===== config.mk =====
export PLATFORM = asap7
export DESIGN_NAME = tm1638_responder_flat
export DESIGN_NICKNAME = d
export VERILOG_FILES = /design/src/rtl/tm1638_responder_if.sv /design/src/rtl/tm1638_responder.sv /design/src/flat_wrapper.sv
export SDC_FILE = /design/constraint.sdc
export NUM_CORES = 1
export LEC_CHECK = 0
export BUFFER_PORTS_ARGS = -buffer_cell BUFx2_ASAP7_75t_R
export CAP_MARGIN = 20
export CELL_PAD_IN_SITES_DETAIL_PLACEMENT = 1
export CELL_PAD_IN_SITES_GLOBAL_PLACEMENT = 1
export CORE_UTILIZATION = 41
export CORNER = TC
export DETAILED_ROUTE_END_ITERATION = 8
export GPL_TIMING_DRIVEN = 0
export PLACE_DENSITY = 0.81
export SLEW_MARGIN = 10
export SYNTH_ARGS = -nofsm -noshare
export SYNTH_HDL_FRONTEND = slang
export SYNTH_SLANG_ARGS = --single-unit
export TNS_END_PERCENT = 1

===== constraint.sdc =====
# times in ps, capacitances in fF
create_clock -name clock -period 330 [get_ports clock]
set_clock_uncertainty 10 [all_clocks]
set_input_delay 33 -clock clock [delete_from_list [all_inputs] [get_ports clock]]
set_output_delay 33 -clock clock [all_outputs]
set_load 10 [all_outputs]

===== src/rtl/tm1638_responder_if.sv =====
// TM1638 serial link: clock, strobe and bidirectional data split into in/out/enable.
interface tm1638_responder_if;
    logic tm1638_clk;
    logic tm1638_stb;
    logic tm1638_dio_in;
    logic tm1638_dio_out;
    logic tm1638_dio_out_en;

    modport master (
        output tm1638_clk, tm1638_stb, tm1638_dio_in,
        input  tm1638_dio_out, tm1638_dio_out_en
    );

    modport slave (
        input  tm1638_clk, tm1638_stb, tm1638_dio_in,
        output tm1638_dio_out, tm1638_dio_out_en
    );
endinterface


===== src/rtl/tm1638_responder.sv =====
// Device-side TM1638 responder: oversampled serial decode, 16-byte display RAM,
// display control and key-scan readback.
module tm1638_responder #(
    parameter int SYNC_STAGES = 2
) (
    input  logic                clock,
    input  logic                reset,
    tm1638_responder_if.slave   bus,
    input  logic [31:0]         keys,
    input  logic [3:0]          disp_addr,
    output logic [7:0]          disp_data,
    output logic                display_on,
    output logic [2:0]          brightness,
    output logic                frame_done,
    output logic                protocol_error
);

    typedef enum logic [2:0] {
        IDLE,
        CMD,
        WRITE_DATA,
        READ_KEYS,
        IGNORE
    } state_t;

    state_t state, state_next;

    logic [SYNC_STAGES-1:0] clk_sync, stb_sync, dio_sync;
    logic clk_s, stb_s, dio_s, clk_q, stb_q;
    logic clk_rise, clk_fall, stb_rise, stb_fall;

    logic [6:0]  sreg;
    logic [7:0]  next_byte;
    logic [2:0]  bit_cnt;
    logic [1:0]  rd_bytes;
    logic        byte_done, any_byte;
    logic [3:0]  addr;
    logic        fixed_mode;
    logic [31:0] snap;
    logic [4:0]  key_idx;
    logic        dio_out, dio_oe;
    logic [7:0]  ram [16];

    logic ram_we, snap_we, fixed_we, addr_we, ctrl_we, err_set;

    assign clk_s = clk_sync[SYNC_STAGES-1];
    assign stb_s = stb_sync[SYNC_STAGES-1];
    assign dio_s = dio_sync[SYNC_STAGES-1];

    assign clk_rise  = clk_s & ~clk_q & ~stb_s;
    assign clk_fall  = ~clk_s & clk_q & ~stb_s;
    assign stb_rise  = stb_s & ~stb_q;
    assign stb_fall  = ~stb_s & stb_q;
    assign next_byte = {dio_s, sreg};
    assign byte_done = clk_rise && (state != IDLE) && (bit_cnt == 3'd7);

    assign bus.tm1638_dio_out    = dio_out;
    assign bus.tm1638_dio_out_en = dio_oe;

    // Reset loads the live line level so a frame in progress cannot fake an edge.
    always_ff @(posedge clock) begin
        if (reset) begin
            clk_sync <= {SYNC_STAGES{bus.tm1638_clk}};
            stb_sync <= {SYNC_STAGES{bus.tm1638_stb}};
            dio_sync <= {SYNC_STAGES{bus.tm1638_dio_in}};
            clk_q    <= bus.tm1638_clk;
            stb_q    <= bus.tm1638_stb;
        end else begin
            clk_sync <= {clk_sync[SYNC_STAGES-2:0], bus.tm1638_clk};
            stb_sync <= {stb_sync[SYNC_STAGES-2:0], bus.tm1638_stb};
            dio_sync <= {dio_sync[SYNC_STAGES-2:0], bus.tm1638_dio_in};
            clk_q    <= clk_s;
            stb_q    <= stb_s;
        end
    end

    always_ff @(posedge clock) begin
        if (reset) state <= IDLE;
        else       state <= state_next;
    end

    always_comb begin
        state_next = state;
        ram_we     = 1'b0;
        snap_we    = 1'b0;
        fixed_we   = 1'b0;
        addr_we    = 1'b0;
        ctrl_we    = 1'b0;
        err_set    = 1'b0;
        if (stb_rise) begin
            state_next = IDLE;
            err_set    = (state != IDLE) && (bit_cnt != 3'd0);
        end else begin
            unique case (state)
                IDLE: if (stb_fall) state_next = CMD;
                CMD: if (byte_done) begin
                    unique case (next_byte[7:6])
                        2'b01: begin
                            fixed_we   = 1'b1;
                            snap_we    = next_byte[1];
                            state_next = next_byte[1] ? READ_KEYS : IGNORE;
                        end
                        2'b11: begin
                            addr_we    = 1'b1;
                            state_next = WRITE_DATA;
                        end
                        2'b10: begin
                            ctrl_we    = 1'b1;
                            state_next = IGNORE;
                        end
                        default: begin
                            err_set    = 1'b1;
                            state_next = IGNORE;
                        end
                    endcase
                end
                WRITE_DATA: ram_we = byte_done;
                READ_KEYS: begin
                    if (byte_done && rd_bytes == 2'd3) state_next = IGNORE;
                end
                default: ;
            endcase
        end
    end

    always_ff @(posedge clock) begin
        if (reset) begin
            sreg           <= '0;
            bit_cnt        <= '0;
            rd_bytes       <= '0;
            any_byte       <= 1'b0;
            addr           <= '0;
            fixed_mode     <= 1'b0;
            snap           <= '0;
            key_idx        <= '0;
            dio_out        <= 1'b0;
            dio_oe         <= 1'b0;
            display_on     <= 1'b0;
            brightness     <= '0;
            frame_done     <= 1'b0;
            protocol_error <= 1'b0;
            disp_data      <= '0;
            for (int i = 0; i < 16; i++) ram[i] <= '0;
        end else begin
            if (stb_fall || stb_rise)
                bit_cnt <= '0;
            else if (clk_rise && state != IDLE)
                bit_cnt <= bit_cnt + 3'd1;
            if (clk_rise && state != IDLE) sreg <= next_byte[7:1];

            if (stb_fall)       any_byte <= 1'b0;
            else if (byte_done) any_byte <= 1'b1;
            frame_done <= stb_rise && any_byte;

            if (snap_we) begin
                snap     <= keys;
                key_idx  <= '0;
                rd_bytes <= '0;
            end else if (state == READ_KEYS) begin
                if (clk_fall) begin
                    dio_out <= snap[key_idx];
                    key_idx <= key_idx + 5'd1;
                end
                if (byte_done) rd_bytes <= rd_bytes + 2'd1;
            end
            dio_oe <= (state_next == READ_KEYS);

            if (fixed_we) fixed_mode <= next_byte[2];
            if (addr_we)  addr <= next_byte[3:0];
            if (ctrl_we) begin
                display_on <= next_byte[3];
                brightness <= next_byte[2:0];
            end
            if (err_set) protocol_error <= 1'b1;

            if (ram_we) begin
                ram[addr] <= next_byte;
                if (!fixed_mode) addr <= addr + 4'd1;
            end
            disp_data <= ram[disp_addr];
        end
    end

endmodule

===== src/flat_wrapper.sv =====
// flat-port wrapper written by rule: the top's interface ports become plain ports
module tm1638_responder_flat 
#(
    parameter int SYNC_STAGES = 2
)
  (clock, reset, keys, disp_addr, disp_data, display_on, brightness, frame_done, protocol_error, bus_tm1638_clk, bus_tm1638_stb, bus_tm1638_dio_in, bus_tm1638_dio_out, bus_tm1638_dio_out_en);
  tm1638_responder_if bus_i ();
  input  logic clock;
  input  logic reset;
  input  logic [31:0] keys;
  input  logic [3:0] disp_addr;
  output logic [7:0] disp_data;
  output logic display_on;
  output logic [2:0] brightness;
  output logic frame_done;
  output logic protocol_error;
  input wire logic [$bits(bus_i.tm1638_clk)-1:0] bus_tm1638_clk;
  input wire logic [$bits(bus_i.tm1638_stb)-1:0] bus_tm1638_stb;
  input wire logic [$bits(bus_i.tm1638_dio_in)-1:0] bus_tm1638_dio_in;
  output wire logic [$bits(bus_i.tm1638_dio_out)-1:0] bus_tm1638_dio_out;
  output wire logic [$bits(bus_i.tm1638_dio_out_en)-1:0] bus_tm1638_dio_out_en;
  assign bus_i.tm1638_clk = bus_tm1638_clk;
  assign bus_i.tm1638_stb = bus_tm1638_stb;
  assign bus_i.tm1638_dio_in = bus_tm1638_dio_in;
  assign bus_tm1638_dio_out = bus_i.tm1638_dio_out;
  assign bus_tm1638_dio_out_en = bus_i.tm1638_dio_out_en;
  tm1638_responder #(.SYNC_STAGES(SYNC_STAGES)) u_core (.clock(clock), .reset(reset), .bus(bus_i), .keys(keys), .disp_addr(disp_addr), .disp_data(disp_data), .display_on(display_on), .brightness(brightness), .frame_done(frame_done), .protocol_error(protocol_error));
endmodule

==> results of run 1 <==
[state kept, by name, indices dropped and copies added, names as in the netlist, 2 cells and up]
register / cells
u_core.key_idx: 5
u_core.clk_sync: 2
u_core.disp_data: 8
u_core.sreg: 7
u_core.stb_sync: 2
u_core.state: 3
u_core.rd_bytes: 2
u_core.bit_cnt: 3
u_core.brightness: 3
u_core.ram: 128
u_core.addr: 4
u_core.snap: 32
u_core.dio_sync: 2
[kinds of logic (layout without fill, tap and decap cells)]
kind of cell           after synthesis  count (layout)  synth area share
XOR/XNOR                             5               5           0.00547
AO/OA/AOI/OAI                      358             358             0.271
flip-flops                         210             210             0.418
AND/OR/NAND/NOR                    381             381             0.233
buffers and inverters              169             397            0.0719
[where the power goes]
group | switching [mW] | total [mW] | internal [mW]
Sequential | 0.00298 | 0.764 | 0.761
Clock | 0.268 | 0.610 | 0.342
Combinational | 0.0821 | 0.151 | 0.0686
Total | 0.353 | 1.52 | 1.17
[layout by cell type, fill, tap and decap left out, types with 2 or more instances in the layout]
cell type    n
BUFx2      253
DFFHQNx1   208
OAI21x1    158
OR3x1      145
NAND2x1     80
OA211x2     79
INVx1       73
AND2x2      70
AO21x1      65
OA21x2      38
BUFx3       29
BUFx8       23
OR2x2       21
AND3x1      19
NOR2x1      15
BUFx6f       8
NOR2x2       7
BUFx4        5
AND4x1       5
OR4x1        4
XNOR2x2      4
AOI221x1     4
AND5x2       3
OR5x1        3
AOI21x1      3
AO32x1       3
BUFx4f       3
AO221x1      3
AND3x2       2
OR4x2        2
AO21x2       2
OR5x2        2
OA22x2       2
DFFHQNx2     2
[worst max-delay path, stage by stage, from the launching register on]
cell and delay, ps:
DFFHQNx1 54, BUFx6f 23, NAND3x1 18, AND5x2 55, AND4x1 42, NAND2x1 18, BUFx6f 27, BUFx12f 25
NAND2x1 12, OA211x2 29
[final cells by class]
cell class	count	area, µm²
tap	138	4.02
buffer	93	7.60
fill	2305	179
sequential	210	61.3
inverter	73	3.19
multi-input combinational	744	75.5
clock buffer	43	6.15
timing repair buffer	188	14.2
[path summary, 6_finish.rpt]
kind / start / end / slack [ps] / cells past startpoint
worst min register to register: u_core.ram[1][4] / u_core.ram[1][4] / 52 / 2
worst max register to register: u_core.state[2] / u_core.snap[4] / -3 / 9
worst max-delay path: u_core.state[2] / u_core.snap[4] / -3 / 9
worst min-delay path: keys[9] / u_core.snap[9] / 6 / 5
[layer usage]
layer	vias up	share of wire	wire, µm
M5	0	0.025	103
M1	4314	-	-
M2	6542	0.37	1520
M3	611	0.52	2130
M6	0	0	0
M7	-	0	0
M4	89	0.079	322
[timing repair]
| action | CTS | global route |
|---|---|---|
| endpoints found under the hold margin | 67 | 0 |
| setup endpoints to repair | 158 | 136 |
| pin swaps | 12 | 22 |
| setup buffers | 14 | 7 |
| hold buffers | 114 | 0 |
| gates resized for setup | 22 | 13 |
[metrics by stage]
| step | util | worst slack (ps) | power, mW | cells | area [µm²] |
|---|---|---|---|---|---|
| after global placement | 0.440 | -26.9 | 0.911 | 1314 | 155 |
| after floorplan | - | 0.0383 | 0.882 | 1123 | 147 |
| after detailed placement | 0.440 | -27.9 | 0.912 | 1314 | 155 |
| after global routing | 0.490 | -7.52 | 1.56 | 1489 | 172 |
| after CTS | 0.487 | -1.71 | 1.52 | 1482 | 171 |
| final | 0.490 | -3.26 | 1.52 | 1489 | 172 |
==> metrics.md, run 1 <==
| Metric | Value |
|---|---|
| Ranking of synthesized cells by area | DFFHQNx1 42%, OAI21x1 13%, OR3x1 8.7% |
| Num CTS Buffers | 26 |
| M3 usage | 0.247 |
| Number of top-level pins | 57 |
| Leakage | approximately 170 nW |
| Initial core utilization | 0.418 |
| Cell taking the most area after synthesis | DFFHQNx1 |
| Clock tree buffer depth | 3 |
| Final nets | between 1,000 and 1,500 |
| Drt first pass iters | 4 |
| Worst-Skew Late Latency | 100 ps |
| Inserted Diodes | 0 |
| Avg Inst Size Synth | ~0.13 µm² |
| Post-synthesis net count | around 1,200 |
| Status | complete, but fails checks |
| Num rows | 69 |
| Die area | between 400 and 500 µm² |
| Buffers on Ports | 53 |
| Clock-pin slew of the registers on the worst-case setup and hold paths | between 15 and 20 ps |
| WL per Instance | 2.74 µm |
| Max VDD drop | about 2.6 mV |
| Total Wirelength | just over 4000 µm |
| Vias in the first global route | approximately 11,000 |
| Post-DRT Antenna Nets | 0 |
| Fmax | around 3 GHz |
| Starting DRT DRC Count | between 150 and 200 |
| M4 Use GR | 0.0181 |
| First-pass GRT wire length | 6090 µm |
| Vias | between 10,000 and 15,000 |
| Clk sinks | 210 |
| Cells after synthesis | approximately 1,100 |
| Routed vias/inst | around 7.8 |
| CTS tree | built |
| Worst Max-Slew Pin Slew | ~110 ps |
| All-Layer GR Usage | 0.111 |
| Seq cells post-synth | 210 |
| Core area | approximately 350 µm² |
| Crit Path Class | register to register |
| Worst hold path type | primary input to register |
| Ys flop type | DFFHQNx1 |
| Final worst setup slack | -3.26 ps |
| Share of layout cells above drive strength 1 | 0.415 |
| Setup_tns | -16.6 ps |
| Period utilisation layout | 1.01 |
| Detailed-route DRC error count | 0 |
| Hold_ws | about 5.8 ps |
| CP Launch Type | register |
| H-tree depth | 1 |
| Post-synth ARST share | 0 |
| Ys Warns | 1 |
| Pwr/cell area | ~8900 nW/µm² |
| Sequential fraction of the synthesis area | 0.418 |
| Post-DP HPWL | 2570 µm |
| CP max FO | 10 |
| RSZ-0062 raised after global routing | true |
| Hold Fails Final Rpt | 0 |
| GR Util M2 | 0.248 |
| Die width | ~21 µm |
| Largest net degree at the start of global routing | 14 |
| Tmin final | around 330 ps |
| Final setup fails | 12 |
| Post-synth top area share | 0.418 |
| Crit path capture type | register |
| Most instantiated cells after synthesis | 210 x DFFHQNx1, 158 x OAI21x1, 146 x OR3x1 |
| Relative slew slack | 0.642 |
| Mapped cell area | approximately 150 µm² |
| GRT Max-Usage Layer | M2 |
| Final Slew Violations | 0 |
| Die H | approximately 21 µm |
| CP Data Arrival Time | ~410 ps |
| Post-synthesis cell type count | 34 |
| Max-cap violations | 0 |
| Worst Path Required | around 410 ps |
| Most common cell in the synthesized netlist | DFFHQNx1 |
| Clock root cell | BUFx4 |
| Area Growth Syn to Fin | 17.3% |
| GP Congestion | roughly 0.62 |
| Gr ovfl total | 0 |
| Failing checks | negative setup slack |
No activity file was read; power rests on OpenSTA's default activity.
==> inputs of run 2 (changes only) <==
ABC_AREA = 1   (was not set)
PLACE_DENSITY = 0.8   (was 0.81)
==> run 2 against run 1 <==
Net effect:
- the flow now finishes without violations
- die area grew 2.0%
- register-to-register slack gained 6 ps
- first-iteration DRC count shrank 8.1%
- sequential share of layout area shrank 0.86 points
- critical path depth shrank 1
- synthesized cell count shrank 6.7%
- synthesized area grew 2.3%
- sequential power is essentially flat
- critical endpoint is now u_core.snap[11]
- largest power group unchanged
==> metrics.md, run 2 <==
| Metric | Value |
|---|---|
| Worst Max-Slew Pin Slew | about 160 ps |
| Post-DRT Antenna Nets | 0 |
| Worst-Skew Late Latency | ~100 ps |
| Relative slew slack | 0.514 |
| RR Endpoint | u_core.snap[11] |
| Setup slack after placement | 17.3 ps |
| Die H | between 20 and 25 µm |
| R2R depth | 8 |
| GP Congestion | between 0.5 and 0.6 |
| WL per Instance | approximately 2.8 µm |
| Num rows | 70 |
| Initial core utilization | 0.416 |
| Clock-pin slew of the registers on the worst-case setup and hold paths | about 17 ps |
| Vias | roughly 11,000 |
| Post-DP HPWL | ~2500 µm |
| Vias in the first global route | ~10,000 |
| Share of layout cells above drive strength 1 | 0.357 |
| Die area | roughly 450 µm² |
| Fmax | 3.05 GHz |
| Largest family of logic cells by synthesized area | compound AO/OA/AOI/OAI gates |
| Sw Ratio | 0.241 |
| Worst reg-to-reg setup slack | around 2.3 ps |
| Final setup fails | 0 |
| Internal | 1.18 mW |
| Mapped cell area | ~150 µm² |
| Area Growth Syn to Fin | 17.5% |
| Biggest registers after layout | u_core.ram x128, u_core.snap x32, u_core.disp_data x8 |
| Commonest non-fill, non-tap cell in the layout | BUFx2 |
| First-pass GRT wire length | 6000 µm |
| Avg Inst Size Synth | between 0.1 and 0.15 µm² |
| Inserted Diodes | 0 |
| Ys flop type | DFFHQNx1 |
| Final nets | roughly 1,300 |
| Critical path's largest stage delay | between 70 and 80 ps |
| Ys Warns | 1 |
| Final worst setup slack | roughly 2.3 ps |
| Post-synthesis cell type count | 33 |
| Starting DRT DRC Count | 170 |
| Setup_tns | 0 ps |
| Worst hold start | reset |
| Seq cells post-synth | 210 |
| Final Slew Violations | 0 |
| Largest delay contributor family on the critical path | simple AND/OR/NAND/NOR gates |
| Period utilisation layout | 0.993 |
| Status | finished, final reports clean |
| Largest register FFs | approximately 130 |
| Drt first pass iters | 4 |
| Most common cell in the synthesized netlist | DFFHQNx1 |
| Clk sinks | between 200 and 250 |
| Worst hold path type | primary input to register |
| Crit-path most repeated cell | NAND3x2 |
| Post-synthesis net count | approximately 1,100 |
| Total Wirelength | approximately 4000 µm |
| Pwr/cell area | just under 9000 nW/µm² |
| Num CTS Buffers | 27 |
| Tot Pwr | about 1.6 mW |
| WP buf/inv | 2 |
| CP Launch Type | register |
| Leakage | 155 nW |
| RSZ-0062 raised after global routing | true |
| Most frequent cells in the layout | 270 x BUFx2, 208 x DFFHQNx1, 125 x AO21x1, 121 x OAI22x1, 104 x NAND2x1 |
| Routed vias/inst | roughly 7.7 |
| Gr ovfl total | 0 |
| Worst r2r src | u_core.state[1] |
| Crit-path cells | NAND3x2, NAND3x2, OR3x2, NOR2x2, BUFx6f, NAND2x1, BUFx2, AOI21x1 |
| H-tree depth | 1 |
| Largest net degree at the start of global routing | 13 |
| Crit Path Class | register to register |
| Ranking of synthesized cells by area | DFFHQNx1 41%, OAI22x1 12%, AOI21x1 7.9% |
| CP Data Arrival Time | 400 ps |
| Complex-gate fraction of the synthesized area | 0.352 |
| Logic pwr share | 0.106 |
| Post-synth top area share | 0.408 |
| Clock tree buffer depth | 3 |
| Slowest CP cell | DFFHQNx2 |
| Max-cap violations | 0 |
| Die width | around 21 µm |
| Buffers on Ports | between 50 and 60 |
| Max VDD drop | approximately 2.6 mV |
| Hold Fails Final Rpt | 0 |
| All-Layer GR Usage | 0.106 |
| Worst Path Required | around 400 ps |
| Cell taking the most area after synthesis | DFFHQNx1 |
| CTS tree | built |
| Number of top-level pins | 57 |
| Clock root cell | BUFx4 |
| Simple-gate share of the synthesized area | 0.166 |
| CP max FO | 10 |
| Flop pwr share | 0.491 |
| Crit path capture type | register |
| Synthesized-area fraction occupied by adder cells | 0 |
| Most instantiated cells after synthesis | 210 x DFFHQNx1, 125 x AO21x1, 121 x OAI22x1 |
| Detailed-route DRC error count | 0 |
| Tmin final | about 330 ps |
| Cells on Worst Hold Path | 4 |
| Sequential fraction of the synthesis area | 0.408 |
| Hold path endpoint | u_core.rd_bytes[1] |
| Cells after synthesis | between 1,000 and 1,500 |
| Post-synth ARST share | 0 |
| Clock power share | 0.403 |
| Largest Register | u_core.ram |
| Xor/xnor cell area share of the yosys netlist | 0.00856 |
| Net Sw Power | between 0.3 and 0.4 mW |
| Core area | around 360 µm² |
run 2: logic make-up after synthesis:
logic type	after synthesis
XOR/XNOR	8
AO/OA/AOI/OAI	441
buffers and inverters	155
AND/OR/NAND/NOR	234
flip-flops	210
run 2: tightest hold or removal path, delay by kind of cell:
kind / cells / cell delay, ps
buffers and inverters: 2 / 46
AND/OR/NAND/NOR: 2 / 47
run 2: repair_timing:
item / 4_1_cts / 5_1_grt
setup buffers: 0 / 9
endpoints found under the setup margin: 0 / 93
hold buffers: 148 / 0
hold endpoints to repair: 48 / 0
gates resized for setup: 0 / 11
run 2: metal layers:
layer  global-route usage  vias up  wire length (µm)
M7                      0        -                 0
M6                      0        0                 1
M5                 0.0133        2                76
M4                 0.0185       82               334
M3                  0.239      608              2130
M2                  0.239     6241              1490
M1                      -     4124                 -
run 2: final cells by class:
class                   count  area (µm²)
flip-flops and latches    210        61.3
well taps                 140        4.08
repair buffers            210        15.5
clock buffers              45        6.43
plain buffers              74        6.18
multi-input cells         683        79.1
fillers                  2263         184
inverters                  81        3.62
run 2: worst max-delay path by stage:
stage | startpoint | endpoint | slack (ps) | depth (start not counted)
2_1_floorplan | u_core.state[0] | u_core.snap[0] | 39 | 9
3_3_place_gp | u_core.bit_cnt[1] | u_core.ram[1][4] | 20 | 6
3_5_place_dp | u_core.state[1] | u_core.ram[1][4] | 17 | 6
4_1_cts | u_core.dio_sync[1] | u_core.snap[5] | 3 | 10
5_1_grt | u_core.state[0] | u_core.snap[11] | -4 | 9
6_report | u_core.state[1] | u_core.snap[11] | 2 | 8
run 2: power groups by stage:
stage | combinational (mW) | sequential, mW | clock (mW)
2_1_floorplan | 0.106 | 0.788 | 0
5_1_grt | 0.171 | 0.763 | 0.657
3_5_place_dp | 0.137 | 0.788 | 0
6_report | 0.165 | 0.764 | 0.628
3_3_place_gp | 0.136 | 0.788 | 0
4_1_cts | 0.160 | 0.765 | 0.627
run 2: metrics by stage:
stage / hold WS [ps] / util / cell area, µm² / std cells
after global routing: 1.20 / 0.489 / 176 / 1443
after global placement: 29.8 / 0.438 / 158 / 1240
after floorplan: 12.4 / - / 150 / 1048
after detailed placement: 29.8 / 0.438 / 158 / 1240
final: 5.06 / 0.489 / 176 / 1443
after CTS: 0.376 / 0.486 / 175 / 1433
==> inputs of run 3 (changes only) <==
BUFFER_PORTS_ARGS = -buffer_cell BUFx4_ASAP7_75t_R   (was -buffer_cell BUFx2_ASAP7_75t_R)
==> run 3 against run 2 <==
Net effect:
- first-iteration DRC count is 7.6% higher
- global-route usage decreased by 0.29 points
- power up 5.0%
- die area did not move
- largest cell class unchanged
- sequential share of layout area down 0.23 points
- register-to-register slack improved by 2 ps
- clock power grew 12%
- utilization up 0.31 points
- hold slack improved by 0.95 ps
- final cell count shrank 1.1%
- worst setup slack better by 1.9 ps
==> metrics.md, run 3 (synthesized netlist as in run 2, its figures left out) <==
| Metric | Value |
|---|---|
| Status | finished, final reports clean |
| CTS tree | built |
| M3 routed WL | between 2000 and 2500 µm |
| Worst hold path type | primary input to register |
| Max-cap violations | 0 |
| Biggest registers after layout | u_core.ram x128, u_core.snap x32, u_core.disp_data x8 |
| Hold Fails Final Rpt | 0 |
| Tmin final | between 300 and 400 ps |
| Post-DRT Antenna Nets | 0 |
| Initial core utilization | 0.416 |
| Largest net degree at the start of global routing | 14 |
| CP max FO | 10 |
| Clock root cell | BUFx4 |
| Vias | around 11,000 |
| Total Wirelength | about 3900 µm |
| Worst Path Required | between 400 and 500 ps |
| RSZ-0062 raised after global routing | true |
| CP Launch Type | register |
| Largest Register | u_core.ram |
| CP Data Arrival Time | between 400 and 500 ps |
| Clock-pin slew of the registers on the worst-case setup and hold paths | about 18 ps |
| Critical path's largest stage delay | between 60 and 70 ps |
| Fmax | slightly above 3 GHz |
| Starting DRT DRC Count | ~180 |
| Clk sinks | between 200 and 250 |
| Die area | roughly 450 µm² |
| Largest delay contributor family on the critical path | simple AND/OR/NAND/NOR gates |
| Slowest CP cell | DFFHQNx1 |
| WL per Instance | between 2 and 3 µm |
| Leakage | about 160 nW |
| Drt first pass iters | 3 |
| Final worst setup slack | just over 4 ps |
| First-pass GRT wire length | a little under 6000 µm |
| Post-layout util | 0.492 |
| WP buf/inv | 3 |
| Max layer used | M5 |
| Routed length on M4 | around 290 µm |
| Final Slew Violations | 0 |
| Crit Path Class | register to register |
| Post-DP HPWL | about 2500 µm |
| Core area | about 360 µm² |
| Num CTS Buffers | 26 |
| Commonest non-fill, non-tap cell in the layout | DFFHQNx1 |
| Buffers on Ports | 52 |
| Vias in the first global route | roughly 10,000 |
| Share of layout cells above drive strength 1 | 0.347 |
| M2 WL | between 1000 and 1500 µm |
| Relative slew slack | 0.533 |
| Max VDD drop | about 3.7 mV |
| Final nets | 1,308 |
| Pwr/cell area | between 9000 and 10,000 nW/µm² |
| Fill cells | between 2,000 and 2,500 |
| Gr ovfl total | 0 |
| Routed vias/inst | 7.65 |
| Worst-Skew Late Latency | ~100 ps |
| Crit-path cells | BUFx6f, NAND3x2, NAND3x2, OR3x2, NOR2x2, BUFx6f, NAND2x1, AOI21x1, BUFx2 |
| Die width | around 21 µm |
| All-Layer GR Usage | 0.103 |
| Worst Max-Slew Pin Slew | 150 ps |
| Most frequent cells in the layout | 209 x DFFHQNx1, 194 x BUFx2, 125 x AO21x1, 121 x OAI22x1, 105 x NAND2x1 |
| H-tree depth | 1 |
| Detailed-route DRC error count | 0 |
| Crit path capture type | register |
| Largest register FFs | around 130 |
| Final setup fails | 0 |
| Period utilisation layout | 0.987 |
| Inserted Diodes | 0 |
| Number of top-level pins | 57 |
| Setup slack after placement | between 15 and 20 ps |
| Area Growth Syn to Fin | 18.2% |
| Clock tree buffer depth | 3 |
| Num rows | 70 |
| Die H | about 21 µm |
| GP Congestion | between 0.5 and 0.6 |
## run 3: cell count changes in the layout (fill, tap and decap cells not counted), sizes merged
| cell | previous run | this run |
|---|---|---|
| BUF | 329 | 313 |
## run 3: power by group
part           internal, mW  leakage [nW]  switching (mW)
sequential            0.761          46.1         0.00242
clock                 0.421          10.0           0.284
combinational        0.0705           101          0.0969
total                  1.25           158           0.383
## run 3: worst reg2reg max path: stages, from the launching register on
cell	delay [ps]
DFFHQNx1	62
BUFx6f	26
NAND3x2	23
NAND3x2	30
OR3x2	50
NOR2x2	25
BUFx6f	32
NAND2x1	18
AOI21x1	14
BUFx2	22
## run 3: routing by layer
metal,vias up,track usage
M1,4087,-
M2,6233,0.232
M3,522,0.228
M4,77,0.0199
M5,0,0.0161
M6,0,0
M7,-,0
## run 3: what timing repair did
action	4_1_cts	5_1_grt
hold buffers	127	1
endpoints found under the setup margin	0	68
hold endpoints to repair	49	1
setup buffers	0	11
resized for setup	0	4
## run 3: path summary, 6_finish.rpt
check,cells after the start,end,start,slack [ps]
worst max-delay path,9,u_core.snap[17],u_core.state[0],4
worst min-delay path,6,u_core.snap[30],keys[30],6
worst max register to register,9,u_core.snap[17],u_core.state[0],4
worst min register to register,1,u_core.ram[0][3],u_core.ram[0][3],40
## run 3: per-stage QoR
| step | area [µm²] | TNS, ps | instances | total power, mW | hold slack [ps] |
|---|---|---|---|---|---|
| 2_1_floorplan | 150 | 0 | 1048 | 0.894 | 12.4 |
| 3_3_place_gp | 159 | 0 | 1240 | 0.930 | 36.7 |
| 3_5_place_dp | 159 | 0 | 1240 | 0.931 | 36.7 |
| 4_1_cts | 176 | 0 | 1415 | 1.64 | 0.463 |
| 5_1_grt | 177 | -29.5 | 1427 | 1.67 | 1.68 |
| 6_report | 177 | 0 | 1427 | 1.64 | 6.00 |
## run 3: area by class of cell
class	instances	area [µm²]	area share
Sequential cell	210	61.3	0.346
Inverter	81	3.60	0.0203
Buffer	74	6.12	0.0345
Clock buffer	48	7.48	0.0422
Multi-Input combinational cell	683	79.0	0.446
Timing Repair Buffer	191	15.7	0.0887
Tap cell	140	4.08	0.0230
